File: src/rtl/sap2_alu_pkg.sv
// Shared definitions for the SAP-2 ALU control path.
// Holds opcode values, FSM/op-class encodings and the decoder result record.
package sap2_alu_pkg;

    localparam logic [7:0] OP_ADD_B = 8'h80;
    localparam logic [7:0] OP_ADD_C = 8'h81;
    localparam logic [7:0] OP_SUB_B = 8'h90;
    localparam logic [7:0] OP_SUB_C = 8'h91;
    localparam logic [7:0] OP_ANA_B = 8'hA0;
    localparam logic [7:0] OP_ANA_C = 8'hA1;
    localparam logic [7:0] OP_XRA_B = 8'hA8;
    localparam logic [7:0] OP_XRA_C = 8'hA9;
    localparam logic [7:0] OP_ORA_B = 8'hB0;
    localparam logic [7:0] OP_ORA_C = 8'hB1;
    localparam logic [7:0] OP_INR_A = 8'h3C;
    localparam logic [7:0] OP_DCR_A = 8'h3D;
    localparam logic [7:0] OP_RAL   = 8'h17;
    localparam logic [7:0] OP_RAR   = 8'h1F;
    localparam logic [7:0] OP_ANI   = 8'hE6;
    localparam logic [7:0] OP_XRI   = 8'hEE;
    localparam logic [7:0] OP_ORI   = 8'hF6;
    localparam logic [7:0] OP_JNZ   = 8'hC2;
    localparam logic [7:0] OP_JZ    = 8'hCA;
    localparam logic [7:0] OP_JM    = 8'hFA;

    localparam logic [1:0] SRC_B      = 2'd0;
    localparam logic [1:0] SRC_C      = 2'd1;
    localparam logic [1:0] SRC_TMP    = 2'd2;
    localparam logic [1:0] SRC_UNUSED = 2'd3;

    localparam int NUM_STROBES = 9;

    typedef enum logic [2:0] {
        ST_IDLE,
        ST_DECODE,
        ST_FETCH,
        ST_EXEC,
        ST_DONE
    } state_t;

    typedef enum logic [2:0] {
        CLS_ARITH,
        CLS_LOGIC,
        CLS_UNARY,
        CLS_IMM,
        CLS_JUMP,
        CLS_ILLEGAL
    } op_class_t;

    // Values double as bit positions in the strobe vector.
    typedef enum logic [3:0] {
        STB_ADD  = 4'd0,
        STB_SUB  = 4'd1,
        STB_AND  = 4'd2,
        STB_OR   = 4'd3,
        STB_XOR  = 4'd4,
        STB_INC  = 4'd5,
        STB_DEC  = 4'd6,
        STB_RAL  = 4'd7,
        STB_RAR  = 4'd8,
        STB_NONE = 4'd9
    } strobe_idx_t;

    typedef enum logic [1:0] {
        JC_NONE,
        JC_Z,
        JC_NZ,
        JC_M
    } jump_cond_t;

    typedef struct packed {
        op_class_t   op_class;
        strobe_idx_t strobe;
        logic [1:0]  src_sel;
        jump_cond_t  jump_cond;
    } decode_t;

    function automatic logic jump_taken(input jump_cond_t cond, input logic zero, input logic sign);
        logic taken;
        case (cond)
            JC_Z:    taken = zero;
            JC_NZ:   taken = !zero;
            JC_M:    taken = sign;
            default: taken = 1'b0;
        endcase
        return taken;
    endfunction

endpackage

File: src/rtl/alu_op_sequencer_if.sv
// Instruction-path handshake, memory fetch handshake and ALU control bundle.
// The master side drives opcodes/flags; the slave side is the sequencer.
interface alu_op_sequencer_if #(
    parameter int OPW = 8
);
    logic           iStart;
    logic [OPW-1:0] iOpcode;
    logic           iZeroFlag;
    logic           iSignFlag;
    logic           iMemReady;
    logic           oMemRead;
    logic           oAdd;
    logic           oSub;
    logic           oAND;
    logic           oOR;
    logic           oXOR;
    logic           oInc;
    logic           oDec;
    logic           oRotateLeft;
    logic           oRotateRight;
    logic [1:0]     oSrcSel;
    logic           oLoadAcc;
    logic           oBusy;
    logic           oDone;
    logic           oJumpTaken;
    logic           oIllegal;
    logic           oError;

    modport master (
        output iStart, iOpcode, iZeroFlag, iSignFlag, iMemReady,
        input  oMemRead, oAdd, oSub, oAND, oOR, oXOR, oInc, oDec,
               oRotateLeft, oRotateRight, oSrcSel, oLoadAcc,
               oBusy, oDone, oJumpTaken, oIllegal, oError
    );

    modport slave (
        input  iStart, iOpcode, iZeroFlag, iSignFlag, iMemReady,
        output oMemRead, oAdd, oSub, oAND, oOR, oXOR, oInc, oDec,
               oRotateLeft, oRotateRight, oSrcSel, oLoadAcc,
               oBusy, oDone, oJumpTaken, oIllegal, oError
    );
endinterface

File: src/rtl/alu_opcode_decoder.sv
// Combinational opcode classifier: op class, ALU strobe, B-operand source
// and jump condition for one SAP-2 opcode.
module alu_opcode_decoder
    import sap2_alu_pkg::*;
#(
    parameter int OPW = 8
) (
    input  logic [OPW-1:0] i_opcode,
    output decode_t        o_decode
);

    logic [1:0] w_reg_src;

    // Register forms encode B/C in bit 0.
    assign w_reg_src = i_opcode[0] ? SRC_C : SRC_B;

    always_comb begin
        o_decode.op_class  = CLS_ILLEGAL;
        o_decode.strobe    = STB_NONE;
        o_decode.src_sel   = SRC_B;
        o_decode.jump_cond = JC_NONE;
        case (i_opcode)
            OPW'(OP_ADD_B), OPW'(OP_ADD_C): begin
                o_decode.op_class = CLS_ARITH;
                o_decode.strobe   = STB_ADD;
                o_decode.src_sel  = w_reg_src;
            end
            OPW'(OP_SUB_B), OPW'(OP_SUB_C): begin
                o_decode.op_class = CLS_ARITH;
                o_decode.strobe   = STB_SUB;
                o_decode.src_sel  = w_reg_src;
            end
            OPW'(OP_ANA_B), OPW'(OP_ANA_C): begin
                o_decode.op_class = CLS_LOGIC;
                o_decode.strobe   = STB_AND;
                o_decode.src_sel  = w_reg_src;
            end
            OPW'(OP_XRA_B), OPW'(OP_XRA_C): begin
                o_decode.op_class = CLS_LOGIC;
                o_decode.strobe   = STB_XOR;
                o_decode.src_sel  = w_reg_src;
            end
            OPW'(OP_ORA_B), OPW'(OP_ORA_C): begin
                o_decode.op_class = CLS_LOGIC;
                o_decode.strobe   = STB_OR;
                o_decode.src_sel  = w_reg_src;
            end
            OPW'(OP_INR_A): begin
                o_decode.op_class = CLS_UNARY;
                o_decode.strobe   = STB_INC;
            end
            OPW'(OP_DCR_A): begin
                o_decode.op_class = CLS_UNARY;
                o_decode.strobe   = STB_DEC;
            end
            OPW'(OP_RAL): begin
                o_decode.op_class = CLS_UNARY;
                o_decode.strobe   = STB_RAL;
            end
            OPW'(OP_RAR): begin
                o_decode.op_class = CLS_UNARY;
                o_decode.strobe   = STB_RAR;
            end
            OPW'(OP_ANI): begin
                o_decode.op_class = CLS_IMM;
                o_decode.strobe   = STB_AND;
                o_decode.src_sel  = SRC_TMP;
            end
            OPW'(OP_XRI): begin
                o_decode.op_class = CLS_IMM;
                o_decode.strobe   = STB_XOR;
                o_decode.src_sel  = SRC_TMP;
            end
            OPW'(OP_ORI): begin
                o_decode.op_class = CLS_IMM;
                o_decode.strobe   = STB_OR;
                o_decode.src_sel  = SRC_TMP;
            end
            OPW'(OP_JNZ): begin
                o_decode.op_class  = CLS_JUMP;
                o_decode.jump_cond = JC_NZ;
            end
            OPW'(OP_JZ): begin
                o_decode.op_class  = CLS_JUMP;
                o_decode.jump_cond = JC_Z;
            end
            OPW'(OP_JM): begin
                o_decode.op_class  = CLS_JUMP;
                o_decode.jump_cond = JC_M;
            end
            default: begin
                o_decode.op_class = CLS_ILLEGAL;
            end
        endcase
    end

endmodule

File: src/rtl/alu_op_sequencer.sv
// SAP-2 ALU control sequencer: one opcode per handshake, one registered ALU
// strobe per op, immediate operand fetch with timeout, conditional jump resolve.
module alu_op_sequencer
    import sap2_alu_pkg::*;
#(
    parameter int OPW     = 8,
    parameter int TIMEOUT = 15
) (
    input  logic               iClock,
    input  logic               iReset,
    alu_op_sequencer_if.slave  bus
);

    localparam int CW = $clog2(TIMEOUT + 1);

    state_t                 r_state;
    state_t                 w_state_next;
    logic [OPW-1:0]         r_opcode;
    logic [OPW-1:0]         w_opcode_next;
    logic [CW-1:0]          r_fetch_cnt;
    logic [CW-1:0]          w_fetch_cnt_next;
    logic [CW-1:0]          w_fetch_cnt_inc;

    logic [NUM_STROBES-1:0] r_strobe;
    logic [NUM_STROBES-1:0] w_strobe_next;
    logic [NUM_STROBES-1:0] w_strobe_onehot;
    logic [1:0]             r_src_sel;
    logic [1:0]             w_src_sel_next;
    logic                   r_load_acc;
    logic                   r_mem_read;
    logic                   r_busy;
    logic                   r_done;
    logic                   r_jump_taken;
    logic                   w_jump_taken_next;
    logic                   r_illegal;
    logic                   w_illegal_next;
    logic                   r_error;
    logic                   w_error_next;

    decode_t                w_decode;

    alu_opcode_decoder #(
        .OPW (OPW)
    ) u_decoder (
        .i_opcode (r_opcode),
        .o_decode (w_decode)
    );

    generate
        for (genvar gi = 0; gi < NUM_STROBES; gi++) begin : g_strobe
            assign w_strobe_onehot[gi] = (w_decode.strobe == strobe_idx_t'(gi));
        end
    endgenerate

    assign w_fetch_cnt_inc = r_fetch_cnt + CW'(1);

    always_comb begin
        w_state_next      = r_state;
        w_opcode_next     = r_opcode;
        w_fetch_cnt_next  = r_fetch_cnt;
        w_jump_taken_next = 1'b0;
        w_illegal_next    = 1'b0;
        w_error_next      = 1'b0;
        case (r_state)
            ST_IDLE: begin
                if (bus.iStart) begin
                    w_opcode_next = bus.iOpcode;
                    w_state_next  = ST_DECODE;
                end
            end
            ST_DECODE: begin
                w_fetch_cnt_next = '0;
                case (w_decode.op_class)
                    CLS_ILLEGAL: begin
                        w_illegal_next = 1'b1;
                        w_state_next   = ST_DONE;
                    end
                    CLS_JUMP: begin
                        w_jump_taken_next = jump_taken(w_decode.jump_cond, bus.iZeroFlag, bus.iSignFlag);
                        w_state_next      = ST_DONE;
                    end
                    CLS_IMM: w_state_next = ST_FETCH;
                    default: w_state_next = ST_EXEC;
                endcase
            end
            ST_FETCH: begin
                // Ready takes priority over a timeout landing in the same cycle.
                if (bus.iMemReady) begin
                    w_fetch_cnt_next = '0;
                    w_state_next     = ST_EXEC;
                end else if (w_fetch_cnt_inc == CW'(TIMEOUT)) begin
                    w_fetch_cnt_next = '0;
                    w_error_next     = 1'b1;
                    w_state_next     = ST_DONE;
                end else begin
                    w_fetch_cnt_next = w_fetch_cnt_inc;
                end
            end
            ST_EXEC: w_state_next = ST_DONE;
            ST_DONE: w_state_next = ST_IDLE;
            default: w_state_next = ST_IDLE;
        endcase
    end

    // Outputs are registered from the next state so they line up with it.
    always_comb begin
        w_strobe_next  = '0;
        w_src_sel_next = SRC_B;
        if (w_state_next == ST_EXEC) begin
            w_strobe_next  = w_strobe_onehot;
            w_src_sel_next = w_decode.src_sel;
        end
    end

    always_ff @(posedge iClock or negedge iReset) begin
        if (!iReset) begin
            r_state      <= ST_IDLE;
            r_opcode     <= '0;
            r_fetch_cnt  <= '0;
            r_strobe     <= '0;
            r_src_sel    <= SRC_B;
            r_load_acc   <= 1'b0;
            r_mem_read   <= 1'b0;
            r_busy       <= 1'b0;
            r_done       <= 1'b0;
            r_jump_taken <= 1'b0;
            r_illegal    <= 1'b0;
            r_error      <= 1'b0;
        end else begin
            r_state      <= w_state_next;
            r_opcode     <= w_opcode_next;
            r_fetch_cnt  <= w_fetch_cnt_next;
            r_strobe     <= w_strobe_next;
            r_src_sel    <= w_src_sel_next;
            r_load_acc   <= (w_state_next == ST_EXEC);
            r_mem_read   <= (w_state_next == ST_FETCH);
            r_busy       <= (w_state_next != ST_IDLE);
            r_done       <= (w_state_next == ST_DONE);
            r_jump_taken <= w_jump_taken_next;
            r_illegal    <= w_illegal_next;
            r_error      <= w_error_next;
        end
    end

    assign bus.oAdd         = r_strobe[STB_ADD];
    assign bus.oSub         = r_strobe[STB_SUB];
    assign bus.oAND         = r_strobe[STB_AND];
    assign bus.oOR          = r_strobe[STB_OR];
    assign bus.oXOR         = r_strobe[STB_XOR];
    assign bus.oInc         = r_strobe[STB_INC];
    assign bus.oDec         = r_strobe[STB_DEC];
    assign bus.oRotateLeft  = r_strobe[STB_RAL];
    assign bus.oRotateRight = r_strobe[STB_RAR];
    assign bus.oSrcSel      = r_src_sel;
    assign bus.oLoadAcc     = r_load_acc;
    assign bus.oMemRead     = r_mem_read;
    assign bus.oBusy        = r_busy;
    assign bus.oDone        = r_done;
    assign bus.oJumpTaken   = r_jump_taken;
    assign bus.oIllegal     = r_illegal;
    assign bus.oError       = r_error;

endmodule

File: src/flat_wrapper.sv
// flat-port wrapper written by rule: the top's interface ports become plain ports
module alu_op_sequencer_flat import sap2_alu_pkg::*;
#(
    parameter int OPW     = 8,
    parameter int TIMEOUT = 15
)
  (iClock, iReset, bus_iStart, bus_iOpcode, bus_iZeroFlag, bus_iSignFlag, bus_iMemReady, bus_oMemRead, bus_oAdd, bus_oSub, bus_oAND, bus_oOR, bus_oXOR, bus_oInc, bus_oDec, bus_oRotateLeft, bus_oRotateRight, bus_oSrcSel, bus_oLoadAcc, bus_oBusy, bus_oDone, bus_oJumpTaken, bus_oIllegal, bus_oError);
  alu_op_sequencer_if #(.OPW(OPW)) bus_i ();
  input  logic iClock;
  input  logic iReset;
  input wire logic [$bits(bus_i.iStart)-1:0] bus_iStart;
  input wire logic [$bits(bus_i.iOpcode)-1:0] bus_iOpcode;
  input wire logic [$bits(bus_i.iZeroFlag)-1:0] bus_iZeroFlag;
  input wire logic [$bits(bus_i.iSignFlag)-1:0] bus_iSignFlag;
  input wire logic [$bits(bus_i.iMemReady)-1:0] bus_iMemReady;
  output wire logic [$bits(bus_i.oMemRead)-1:0] bus_oMemRead;
  output wire logic [$bits(bus_i.oAdd)-1:0] bus_oAdd;
  output wire logic [$bits(bus_i.oSub)-1:0] bus_oSub;
  output wire logic [$bits(bus_i.oAND)-1:0] bus_oAND;
  output wire logic [$bits(bus_i.oOR)-1:0] bus_oOR;
  output wire logic [$bits(bus_i.oXOR)-1:0] bus_oXOR;
  output wire logic [$bits(bus_i.oInc)-1:0] bus_oInc;
  output wire logic [$bits(bus_i.oDec)-1:0] bus_oDec;
  output wire logic [$bits(bus_i.oRotateLeft)-1:0] bus_oRotateLeft;
  output wire logic [$bits(bus_i.oRotateRight)-1:0] bus_oRotateRight;
  output wire logic [$bits(bus_i.oSrcSel)-1:0] bus_oSrcSel;
  output wire logic [$bits(bus_i.oLoadAcc)-1:0] bus_oLoadAcc;
  output wire logic [$bits(bus_i.oBusy)-1:0] bus_oBusy;
  output wire logic [$bits(bus_i.oDone)-1:0] bus_oDone;
  output wire logic [$bits(bus_i.oJumpTaken)-1:0] bus_oJumpTaken;
  output wire logic [$bits(bus_i.oIllegal)-1:0] bus_oIllegal;
  output wire logic [$bits(bus_i.oError)-1:0] bus_oError;
  assign bus_i.iStart = bus_iStart;
  assign bus_i.iOpcode = bus_iOpcode;
  assign bus_i.iZeroFlag = bus_iZeroFlag;
  assign bus_i.iSignFlag = bus_iSignFlag;
  assign bus_i.iMemReady = bus_iMemReady;
  assign bus_oMemRead = bus_i.oMemRead;
  assign bus_oAdd = bus_i.oAdd;
  assign bus_oSub = bus_i.oSub;
  assign bus_oAND = bus_i.oAND;
  assign bus_oOR = bus_i.oOR;
  assign bus_oXOR = bus_i.oXOR;
  assign bus_oInc = bus_i.oInc;
  assign bus_oDec = bus_i.oDec;
  assign bus_oRotateLeft = bus_i.oRotateLeft;
  assign bus_oRotateRight = bus_i.oRotateRight;
  assign bus_oSrcSel = bus_i.oSrcSel;
  assign bus_oLoadAcc = bus_i.oLoadAcc;
  assign bus_oBusy = bus_i.oBusy;
  assign bus_oDone = bus_i.oDone;
  assign bus_oJumpTaken = bus_i.oJumpTaken;
  assign bus_oIllegal = bus_i.oIllegal;
  assign bus_oError = bus_i.oError;
  alu_op_sequencer #(.OPW(OPW), .TIMEOUT(TIMEOUT)) u_core (.iClock(iClock), .iReset(iReset), .bus(bus_i));
endmodule
File: config.mk
export PLATFORM = asap7
export DESIGN_NAME = alu_op_sequencer_flat
export DESIGN_NICKNAME = d
export VERILOG_FILES = /design/src/rtl/sap2_alu_pkg.sv /design/src/rtl/alu_op_sequencer_if.sv /design/src/rtl/alu_opcode_decoder.sv /design/src/rtl/alu_op_sequencer.sv /design/src/flat_wrapper.sv
export SDC_FILE = /design/constraint.sdc
export NUM_CORES = 1
export LEC_CHECK = 0
export BUFFER_PORTS_ARGS = -buffer_cell BUFx4_ASAP7_75t_R
export CAP_MARGIN = 10
export CORE_MARGIN = 1
export CORE_UTILIZATION = 61
export CORNER = TC
export DETAILED_ROUTE_END_ITERATION = 10
export PLACE_DENSITY = 0.88
export SETUP_SLACK_MARGIN = 10.0
export SLEW_MARGIN = 20
export SYNTH_ARGS = -nofsm -noshare
export SYNTH_HDL_FRONTEND = slang
export SYNTH_HIERARCHICAL = 1
export SYNTH_MINIMUM_KEEP_SIZE = 0
export SYNTH_SLANG_ARGS = --single-unit
File: constraint.sdc
# times in ps, capacitances in fF
create_clock -name iClock -period 811 [get_ports iClock]
set_input_delay 162.2 -clock iClock [delete_from_list [all_inputs] [get_ports iClock]]
set_output_delay 162.2 -clock iClock [all_outputs]
set_load 1 [all_outputs]
==> impl_metrics.json, run 1 <==
{
  "status": "completed",
  "hold_buffers": 0,
  "m2_length_um": 137,
  "p_leak_nw": 25.4,
  "vias": 1835,
  "clk_pin_slew_ps": 27,
  "cts_tree": "built",
  "wl_m4_um": 40,
  "core_um2": 43.0,
  "p_switching_uw": 74.0,
  "reg2reg_slack_ps": 448,
  "pwr_density_cell_nw_per_um2": 5480,
  "p_seq_share_pct": 34.1,
  "pwr-share-comb_pct": 50.1,
  "fin_ws_ps": 448,
  "gp_congestion": 0.481,
  "die_h_um": 8.69,
  "area_growth_pct": 21.0,
  "reg2reg_depth": 11,
  "grt_pass1_vias": 1701,
  "final_common_cell": "INVx1",
  "ys_warn_count": 34,
  "worst_ep_arrival_time_ps": 395,
  "overflow": 0,
  "start_util_pct": 63.5,
  "postSynthAreaPerCell_um2": 0.133,
  "n_antenna_cell": 0,
  "clockBufferDepth": 2,
  "tns_ps": 0,
  "fin_skew_ps": 4.54,
  "cts-root-buf": "BUFx2",
  "viasPerCell": 5.81,
  "clk_latency_ps": 50,
  "criticalPathCategory": "reg2reg",
  "async_flop_share_pct": 100,
  "synth_cell_types": 31,
  "rr_endpoint": "u_core/r_strobe[4]",
  "dieArea_um2": 75.6,
  "layout_min_cycle_time_ps": 363,
  "boundaryPins": 32,
  "max-vdd-ir-drop_mv": 1.11,
  "portBuffers": 31,
  "first_pass_iters": 2,
  "whs_ps": 74.7,
  "slew_headroom_pct": 51.9,
  "whs_endpoint": "u_core/r_fetch_cnt[3]",
  "cts_setup_buffers": 0,
  "routed_wl_um": 398,
  "place_area_um2": 32.3,
  "wl_m3_um": 208,
  "htreeDepth": 2,
  "setup_viol": 0,
  "die_w_um": 8.69,
  "worstMarginPinSlew_ps": 154,
  "initialDrtViolationCount": 30,
  "p_int_uw": 107,
  "layout_common_cells": "INVx1 (47), DFFASRHQNx1 (32), TIEHIx1 (32)",
  "start_kind": "register",
  "cts_resized": 0,
  "ys.flop_type": "DFFASRHQNx1",
  "syn_area_um2": 27.3,
  "p_sw_share_pct": 40.9,
  "max_freq_ghz": 2.75,
  "r2r-start": "u_core/r_opcode[3]",
  "min_from": "u_core/r_fetch_cnt[3]",
  "hpwl_um": 321,
  "p_clk_share_pct": 15.8,
  "netlist_instances": 206,
  "cts_inserted_buffers": 5,
  "grt_use_total_pct": 6.72,
  "ys_seq_area_share_pct": 44.4,
  "rsz0062_at_grt": "false",
  "grt_max_degree": 33,
  "drc": 0,
  "cts.sinks": 32,
  "ys_seq_elements": 32,
  "min_path_type": "reg2reg",
  "layout-drive-gt1-share_pct": 31.0,
  "slew_viol_final": 0,
  "finalHoldViolations": 0,
  "hold_depth": 2,
  "final_nets": 282,
  "wl_per_cell_um": 1.26,
  "cp-end-kind": "register",
  "dpl_worst_slack_ps": 439,
  "min_period_over_period_pct": 44.8,
  "drv_cap": 0,
  "grt_pass1_wl_um": 677,
  "cp_max_fo": 12,
  "critPathRequiredTime_ps": 843,
  "ant_nets": 0,
  "fin_area_um2": 33.1,
  "std_cell_rows": 24
}
-- power by group through the flow --
| stage | logic (mW) | clock network [mW] | registers [mW] |
|---|---|---|---|
| 5_1_grt | 0.0956 | 0.0303 | 0.0625 |
| 3_5_place_dp | 0.0902 | 0 | 0.0630 |
| 6_report | 0.0907 | 0.0286 | 0.0617 |
| 2_1_floorplan | 0.0852 | 0 | 0.0617 |
| 3_3_place_gp | 0.0891 | 0 | 0.0626 |
| 4_1_cts | 0.0906 | 0.0290 | 0.0618 |
-- cell families (layout without fill, tap and decap cells) --
group / Yosys count / in the layout / synth area share [%]
simple gates: 71 / 71 / 25.5
buf+inv: 57 / 88 / 11.5
compound gates: 43 / 43 / 17.3
flops: 32 / 32 / 44.4
xor+xnor: 2 / 2 / 1.23
other cells: 1 / 32 / 0.160
-- cell usage after synthesis, types with 2 or more instances --
cell         number  area, um^2
OA21x2           14        1.43
AO221x1           2       0.292
NOR2x1           13        1.14
AND3x1           17        1.49
AND4x1            4       0.408
BUFx4f            2       0.233
AO21x1           15        1.31
BUFx6f            4       0.583
OR2x2             4       0.350
NAND2x1           6       0.525
INVx2             3       0.175
AND4x2            2       0.233
INVx1            47        2.06
AO31x2            2       0.467
AND2x2            7       0.612
DFFASRHQNx1      32        12.1
OAI21x1           3       0.350
AND3x4            3       0.612
AND5x1            3       0.350
OR3x1             7       0.612
OA211x2           6       0.700
-- state kept, by name (all words and copies together), names as in the netlist --
signal / count
u_core/bus.oIllegal: 1
u_core/bus.oBusy: 1
u_core/r_strobe: 9
u_core/r_opcode: 8
u_core/r_fetch_cnt: 4
u_core/bus.oJumpTaken: 1
u_core/r_state: 3
u_core/bus.oLoadAcc: 1
u_core/bus.oError: 1
u_core/bus.oMemRead: 1
u_core/bus.oSrcSel: 2
-- worst max path at each step --
stage	depth (start not counted)	startpoint	endpoint	slack, ps
5_1_grt	11	u_core/r_opcode[3]	u_core/r_strobe[4]	439
2_1_floorplan	12	u_core/r_opcode[3]	u_core/bus.oSrcSel[0]	469
3_3_place_gp	4	bus_iStart	u_core/r_state[0]	443
4_1_cts	11	u_core/r_opcode[3]	u_core/r_strobe[4]	451
6_report	11	u_core/r_opcode[3]	u_core/r_strobe[4]	448
3_5_place_dp	4	bus_iStart	u_core/r_state[0]	439
-- stage by stage --
stage	util [%]	power, mW	std cells
finish	76.8	0.181	316
CTS	76.8	0.181	316
global route	76.8	0.188	316
global placement	75.1	0.152	309
detailed placement	75.1	0.153	309
floorplan	-	0.147	237
-- cell type report --
cell class	count	area (um^2)
repair buffers	31	3.16
well taps	48	1.40
inverters	50	2.23
flip-flops and latches	32	12.1
clock buffers	7	0.714
fillers	235	9.99
multi-input cells	116	12.0
tie cells	32	1.40
-- layer usage --
layer / vias to the layer above / share of wire [%] / global-route usage, %
M1: 758 / - / -
M2: 972 / 34 / 13.1
M3: 91 / 52 / 14.1
M4: 14 / 10 / 3.13
M5: 0 / 2.8 / 2.55
M6: 0 / 0 / 0
M7: - / 0 / 0
-- worst max-delay path, cell delays in order (launching register included) --
cell         delay, ps
DFFASRHQNx1         68
INVx1               32
INVx1               32
OA21x2              35
NAND2x1             14
INVx1               15
AO21x1              24
OR2x2               23
INVx1               10
OR3x1               22
AND3x4              38
OA211x2             30
No activity file was read; power rests on OpenSTA's default activity.
==> run 2: changes to the inputs <==
--- a/config.mk
+++ b/config.mk
@@ -8,10 +8,10 @@
 export BUFFER_PORTS_ARGS = -buffer_cell BUFx4_ASAP7_75t_R
 export CAP_MARGIN = 10
 export CORE_MARGIN = 1
-export CORE_UTILIZATION = 61
+export CORE_UTILIZATION = 57
 export CORNER = TC
 export DETAILED_ROUTE_END_ITERATION = 10
-export PLACE_DENSITY = 0.88
+export PLACE_DENSITY = 0.83
 export SETUP_SLACK_MARGIN = 10.0
 export SLEW_MARGIN = 20
 export SYNTH_ARGS = -nofsm -noshare
==> constraint.sdc (replaced) <==
# times in ps, capacitances in fF
create_clock -name iClock -period 340 [get_ports iClock]
set_input_delay 68 -clock iClock [delete_from_list [all_inputs] [get_ports iClock]]
set_output_delay 68 -clock iClock [all_outputs]
set_load 1 [all_outputs]
==> run 2 against run 1 <==
Via count up 4.5%. Sequential power grew 140%. Clock skew rose by 0.43 ps. Wire length is 6.5% higher. Critical endpoint is now u_core/r_strobe[8].
==> impl_metrics.json, run 2 (synthesis results as in run 1) <==
{
  "status": "completed",
  "area_growth_pct": 27.5,
  "cts-root-buf": "BUFx2",
  "worstMarginPinSlew_ps": 76.2,
  "critPathRequiredTime_ps": 373,
  "grt_pass1_vias": 1766,
  "hold_buffers": 0,
  "pwr-share-comb_pct": 54.5,
  "p_switching_uw": 191,
  "wl_per_cell_um": 1.28,
  "layout_min_cycle_time_ps": 323,
  "layout-drive-gt1-share_pct": 40.1,
  "total_power_uw": 468,
  "drc": 0,
  "ant_nets": 0,
  "die_w_um": 8.92,
  "initialDrtViolationCount": 13,
  "die_h_um": 8.92,
  "wl_m3_um": 216,
  "p_seq_share_pct": 31.6,
  "p_clk_share_pct": 13.9,
  "fin_ws_ps": 16.7,
  "max-vdd-ir-drop_mv": 2.58,
  "cts_inserted_buffers": 5,
  "start_kind": "register",
  "cp_max_fo": 5,
  "p_int_uw": 277,
  "largest_register_ffs": 9,
  "setup_viol": 0,
  "first_pass_iters": 2,
  "dpl_worst_slack_ps": 11.0,
  "vias": 1917,
  "rsz0062_at_grt": "false",
  "grt_pass1_wl_um": 706,
  "p_leak_nw": 27.6,
  "dieArea_um2": 79.6,
  "n_antenna_cell": 0,
  "viasPerCell": 5.77,
  "gp_congestion": 0.492,
  "layout_common_cells": "INVx1 (34), DFFASRHQNx1 (32), TIEHIx1 (32)",
  "boundaryPins": 32,
  "min_path_type": "in2async",
  "clk_latency_ps": 51,
  "cts.sinks": 32,
  "reg_top3": "u_core/r_strobe (9), u_core/r_opcode (8), u_core/r_fetch_cnt (4)",
  "cts_tree": "built",
  "grt_max_degree": 33,
  "std_cell_rows": 25,
  "p_sw_share_pct": 40.9,
  "max_freq_ghz": 3.09,
  "cp-end-kind": "register",
  "final_common_cell": "INVx1",
  "final_nets": 295,
  "routed_wl_um": 424,
  "wl_m4_um": 37,
  "tns_ps": 0,
  "hpwl_um": 322,
  "core_um2": 46.3,
  "m2_length_um": 152,
  "clk_pin_slew_ps": 28,
  "grt_use_total_pct": 6.95,
  "criticalPathCategory": "reg2reg",
  "clockBufferDepth": 2,
  "fin_skew_ps": 4.97,
  "fillers": 249,
  "pwr_density_cell_nw_per_um2": 13400,
  "worst_ep_arrival_time_ps": 356,
  "slew_viol_final": 0,
  "portBuffers": 31,
  "htreeDepth": 2,
  "start_util_pct": 59.0,
  "drv_cap": 0,
  "finalHoldViolations": 0,
  "min_period_over_period_pct": 95.1,
  "slew_headroom_pct": 76.2,
  "largest-register": "u_core/r_strobe",
  "overflow": 0
}
[run 2: power groups by stage]
stage | sequential, mW | combinational [mW] | clock, mW
6_report | 0.148 | 0.255 | 0.0650
5_1_grt | 0.150 | 0.268 | 0.0685
3_5_place_dp | 0.150 | 0.225 | 0
4_1_cts | 0.148 | 0.237 | 0.0657
3_3_place_gp | 0.149 | 0.223 | 0
2_1_floorplan | 0.148 | 0.204 | 0
[run 2: layer usage]
layer / vias to the layer above / track usage (%) / share of wire (%)
M6: 0 / 0 / 0
M1: 787 / - / -
M2: 1014 / 13.5 / 36
M7: - / 0 / 0
M5: 0 / 3.02 / 4.0
M4: 20 / 3.04 / 8.7
M3: 96 / 14.4 / 51
[run 2: final cells by class]
class	instances	area [um^2]	area share, %
multi-input combinational	117	12.5	36.0
sequential	32	12.1	34.8
timing repair buffer	43	4.21	12.1
inverter	50	2.42	6.95
tap	50	1.46	4.19
tie	32	1.40	4.02
clock buffer	8	0.685	1.97
[run 2: path summary, 6_finish.rpt]
check	start	to	slack, ps	cells past startpoint
setup / recovery	u_core/r_opcode[6]	u_core/r_strobe[8]	17	9
hold / removal	iReset	u_core/bus.oBusy	25	1
setup reg to reg	u_core/r_opcode[6]	u_core/r_strobe[8]	17	9
hold reg to reg	u_core/r_fetch_cnt[3]	u_core/r_fetch_cnt[3]	73	2
max in group asynchronous	iReset	u_core/r_strobe[5]	288	1
min in group iClock	bus_iOpcode[5]	u_core/r_opcode[5]	40	2
[run 2: metrics by stage]
stage                     area (um^2)  hold slack, ps  cells  utilization, %
after floorplan                  28.7            46.8    237               -
after global placement           32.8            73.7    315            70.8
after detailed placement         32.8            74.5    315            70.8
after CTS                        33.9            24.7    327            73.2
after global routing             34.8            23.7    332            75.2
final                            34.8            24.6    332            75.2
[run 2: worst max-delay path, cell delays in order (launching register included)]
cell and delay, ps:
DFFASRHQNx1 69, INVx2 16, INVx2 10, AND4x2 46, NAND3x1 16, AND4x2 26
OR4x2 55, NOR2x1 17, AND3x1 26, OA21x2 22
[run 2: timing repair]
action | 4_1_cts | 5_1_grt
setup buffers | 4 | 4
endpoints found under the setup margin | 11 | 12
gates resized for setup | 4 | 12
cloned | 0 | 1
pin swaps | 0 | 8
hold endpoints to repair | 0 | 0
==> run 3: changes to the inputs <==
--- a/config.mk
+++ b/config.mk
@@ -6,12 +6,14 @@
 export NUM_CORES = 1
 export LEC_CHECK = 0
 export BUFFER_PORTS_ARGS = -buffer_cell BUFx4_ASAP7_75t_R
-export CAP_MARGIN = 10
+export CAP_MARGIN = 0
 export CORE_MARGIN = 1
 export CORE_UTILIZATION = 57
 export CORNER = TC
 export DETAILED_ROUTE_END_ITERATION = 10
+export MAX_ROUTING_LAYER = M5
 export PLACE_DENSITY = 0.83
+export RECOVER_POWER = 25
 export SETUP_SLACK_MARGIN = 10.0
 export SLEW_MARGIN = 20
 export SYNTH_ARGS = -nofsm -noshare
==> run 3 against run 2 <==
Via count up 0.21%. Clock skew down 0.47 ps. Global-route usage up 2.4 points. Critical path type unchanged. Largest power group unchanged.
==> impl_metrics.json, run 3 (synthesis results as in run 1) <==
{
  "ant_nets": 0,
  "cpMostUsedCell": "INVx1",
  "clk_latency_ps": 50,
  "initialDrtViolationCount": 49,
  "tns_ps": 0,
  "p_clk_share_pct": 13.5,
  "finalHoldViolations": 0,
  "slew_headroom_pct": 58.1,
  "n_antenna_cell": 0,
  "reg_top3": "u_core/r_strobe (9), u_core/r_opcode (8), u_core/r_fetch_cnt (4)",
  "boundaryPins": 32,
  "p_sw_share_pct": 40.4,
  "hpwl_um": 327,
  "cts_tree": "built",
  "layout-drive-gt1-share_pct": 38.4,
  "min_path_type": "in2async",
  "largest_register_ffs": 9,
  "setup_viol": 0,
  "drc": 0,
  "worst_ep_arrival_time_ps": 369,
  "cts.sinks": 32,
  "grt_pass1_vias": 1801,
  "die_h_um": 8.92,
  "min_period_over_period_pct": 95.5,
  "criticalPathCategory": "reg2reg",
  "p_seq_share_pct": 31.0,
  "p_switching_uw": 192,
  "wl_per_cell_um": 1.30,
  "start_kind": "register",
  "overflow": 0,
  "grt_pass1_wl_um": 734,
  "cts_inserted_buffers": 5,
  "fin_skew_ps": 4.50,
  "dieArea_um2": 79.6,
  "cp-end-kind": "register",
  "status": "completed",
  "max_freq_ghz": 3.08,
  "vias": 1921,
  "area_growth_pct": 28.1,
  "die_w_um": 8.92,
  "max_stage_delay_ps": 63,
  "clk_pin_slew_ps": 27,
  "start_util_pct": 59.0,
  "cts-root-buf": "BUFx2",
  "viasPerCell": 5.75,
  "critPathRequiredTime_ps": 384,
  "p_leak_nw": 27.9,
  "clockBufferDepth": 2,
  "p_int_uw": 284,
  "placedCellCount": 315,
  "final_common_cell": "INVx1",
  "layout_common_cells": "INVx1 (40), DFFASRHQNx1 (32), TIEHIx1 (32)",
  "portBuffers": 31,
  "stdcell_count": 334,
  "grt_max_degree": 33,
  "final_nets": 298,
  "core_um2": 46.3,
  "slew_viol_final": 0,
  "pwr_density_cell_nw_per_um2": 13600,
  "max-vdd-ir-drop_mv": 2.70,
  "grt_use_total_pct": 9.36,
  "cp_max_fo": 6,
  "std_cell_rows": 25,
  "worstMarginPinSlew_ps": 134,
  "first_pass_iters": 3,
  "drv_cap": 0,
  "crit_chain": "INVx1 -> INVx1 -> AND5x2 -> NAND2x1 -> INVx1 -> AO21x1 -> OR2x2 -> INVx1 -> OR3x1 -> AND3x4 -> OA211x2",
  "pwr-share-comb_pct": 55.5,
  "rsz0062_at_grt": "true",
  "largest-register": "u_core/r_strobe",
  "layout_min_cycle_time_ps": 325,
  "gp_congestion": 0.524,
  "routed_wl_um": 434,
  "slowest_stage": "DFFASRHQNx1",
  "htreeDepth": 2
}
run 3: cell type report:
| class | count | area [um^2] |
|---|---|---|
| multi-input cells | 117 | 12.5 |
| tie cells | 32 | 1.40 |
| flip-flops and latches | 32 | 12.1 |
| clock buffers | 7 | 0.642 |
| repair buffers | 46 | 4.51 |
| fillers | 239 | 11.3 |
| well taps | 50 | 1.46 |
| inverters | 50 | 2.33 |
run 3: path summary, 6_finish.rpt:
check	cells after the start	slack (ps)	endpoint	from
max in group asynchronous	1	273	u_core/bus.oSrcSel[1]	iReset
setup / recovery	11	15	u_core/r_strobe[0]	u_core/r_opcode[0]
min in group iClock	2	41	u_core/r_opcode[5]	bus_iOpcode[5]
hold / removal	1	37	u_core/bus.oBusy	iReset
setup reg to reg	11	15	u_core/r_strobe[0]	u_core/r_opcode[0]
hold reg to reg	2	73	u_core/r_fetch_cnt[3]	u_core/r_fetch_cnt[3]
run 3: critical path: cells and delay by family, from the launching register on:
| family | cells | cell delay [ps] |
|---|---|---|
| compound gates | 2 | 50 |
| flops | 1 | 63 |
| simple gates | 5 | 150 |
| buf+inv | 4 | 55 |
run 3: power groups by stage:
stage	registers (mW)	clock network, mW	logic (mW)
6_report	0.148	0.0640	0.264
5_1_grt	0.149	0.0677	0.278
4_1_cts	0.147	0.0648	0.234
3_5_place_dp	0.150	0	0.225
3_3_place_gp	0.149	0	0.223
2_1_floorplan	0.148	0	0.204
run 3: repair_timing:
action / CTS / global route
setup endpoints to repair: 7 / 12
pin swaps: 0 / 6
cloned: 0 / 1
setup buffers: 3 / 8
hold buffers: 0 / 0
resized for setup: 2 / 8
run 3: layer usage:
layer  vias up  part of all wire (%)  track usage [%]  wire length, um
M7           -                     0                -                0
M6           0                     0                -                0
M5           0                   3.5             3.19               15
M4          18                   7.6             2.36               33
M3          81                    54             15.5              233
M2        1029                    35             13.9              152
M1         793                     -                -                -
run 3: through the flow:
step	cell area (um^2)	util, %	total power [mW]	worst slack [ps]	hold WS (ps)
after floorplan	28.7	-	0.351	11.7	46.8
after global placement	32.8	70.8	0.372	16.7	73.8
after detailed placement	32.8	70.8	0.375	12.4	74.3
after CTS	33.7	72.8	0.446	10.2	26.1
after global routing	35.0	75.6	0.495	5.12	37.3
final	35.0	75.6	0.476	15.5	36.7
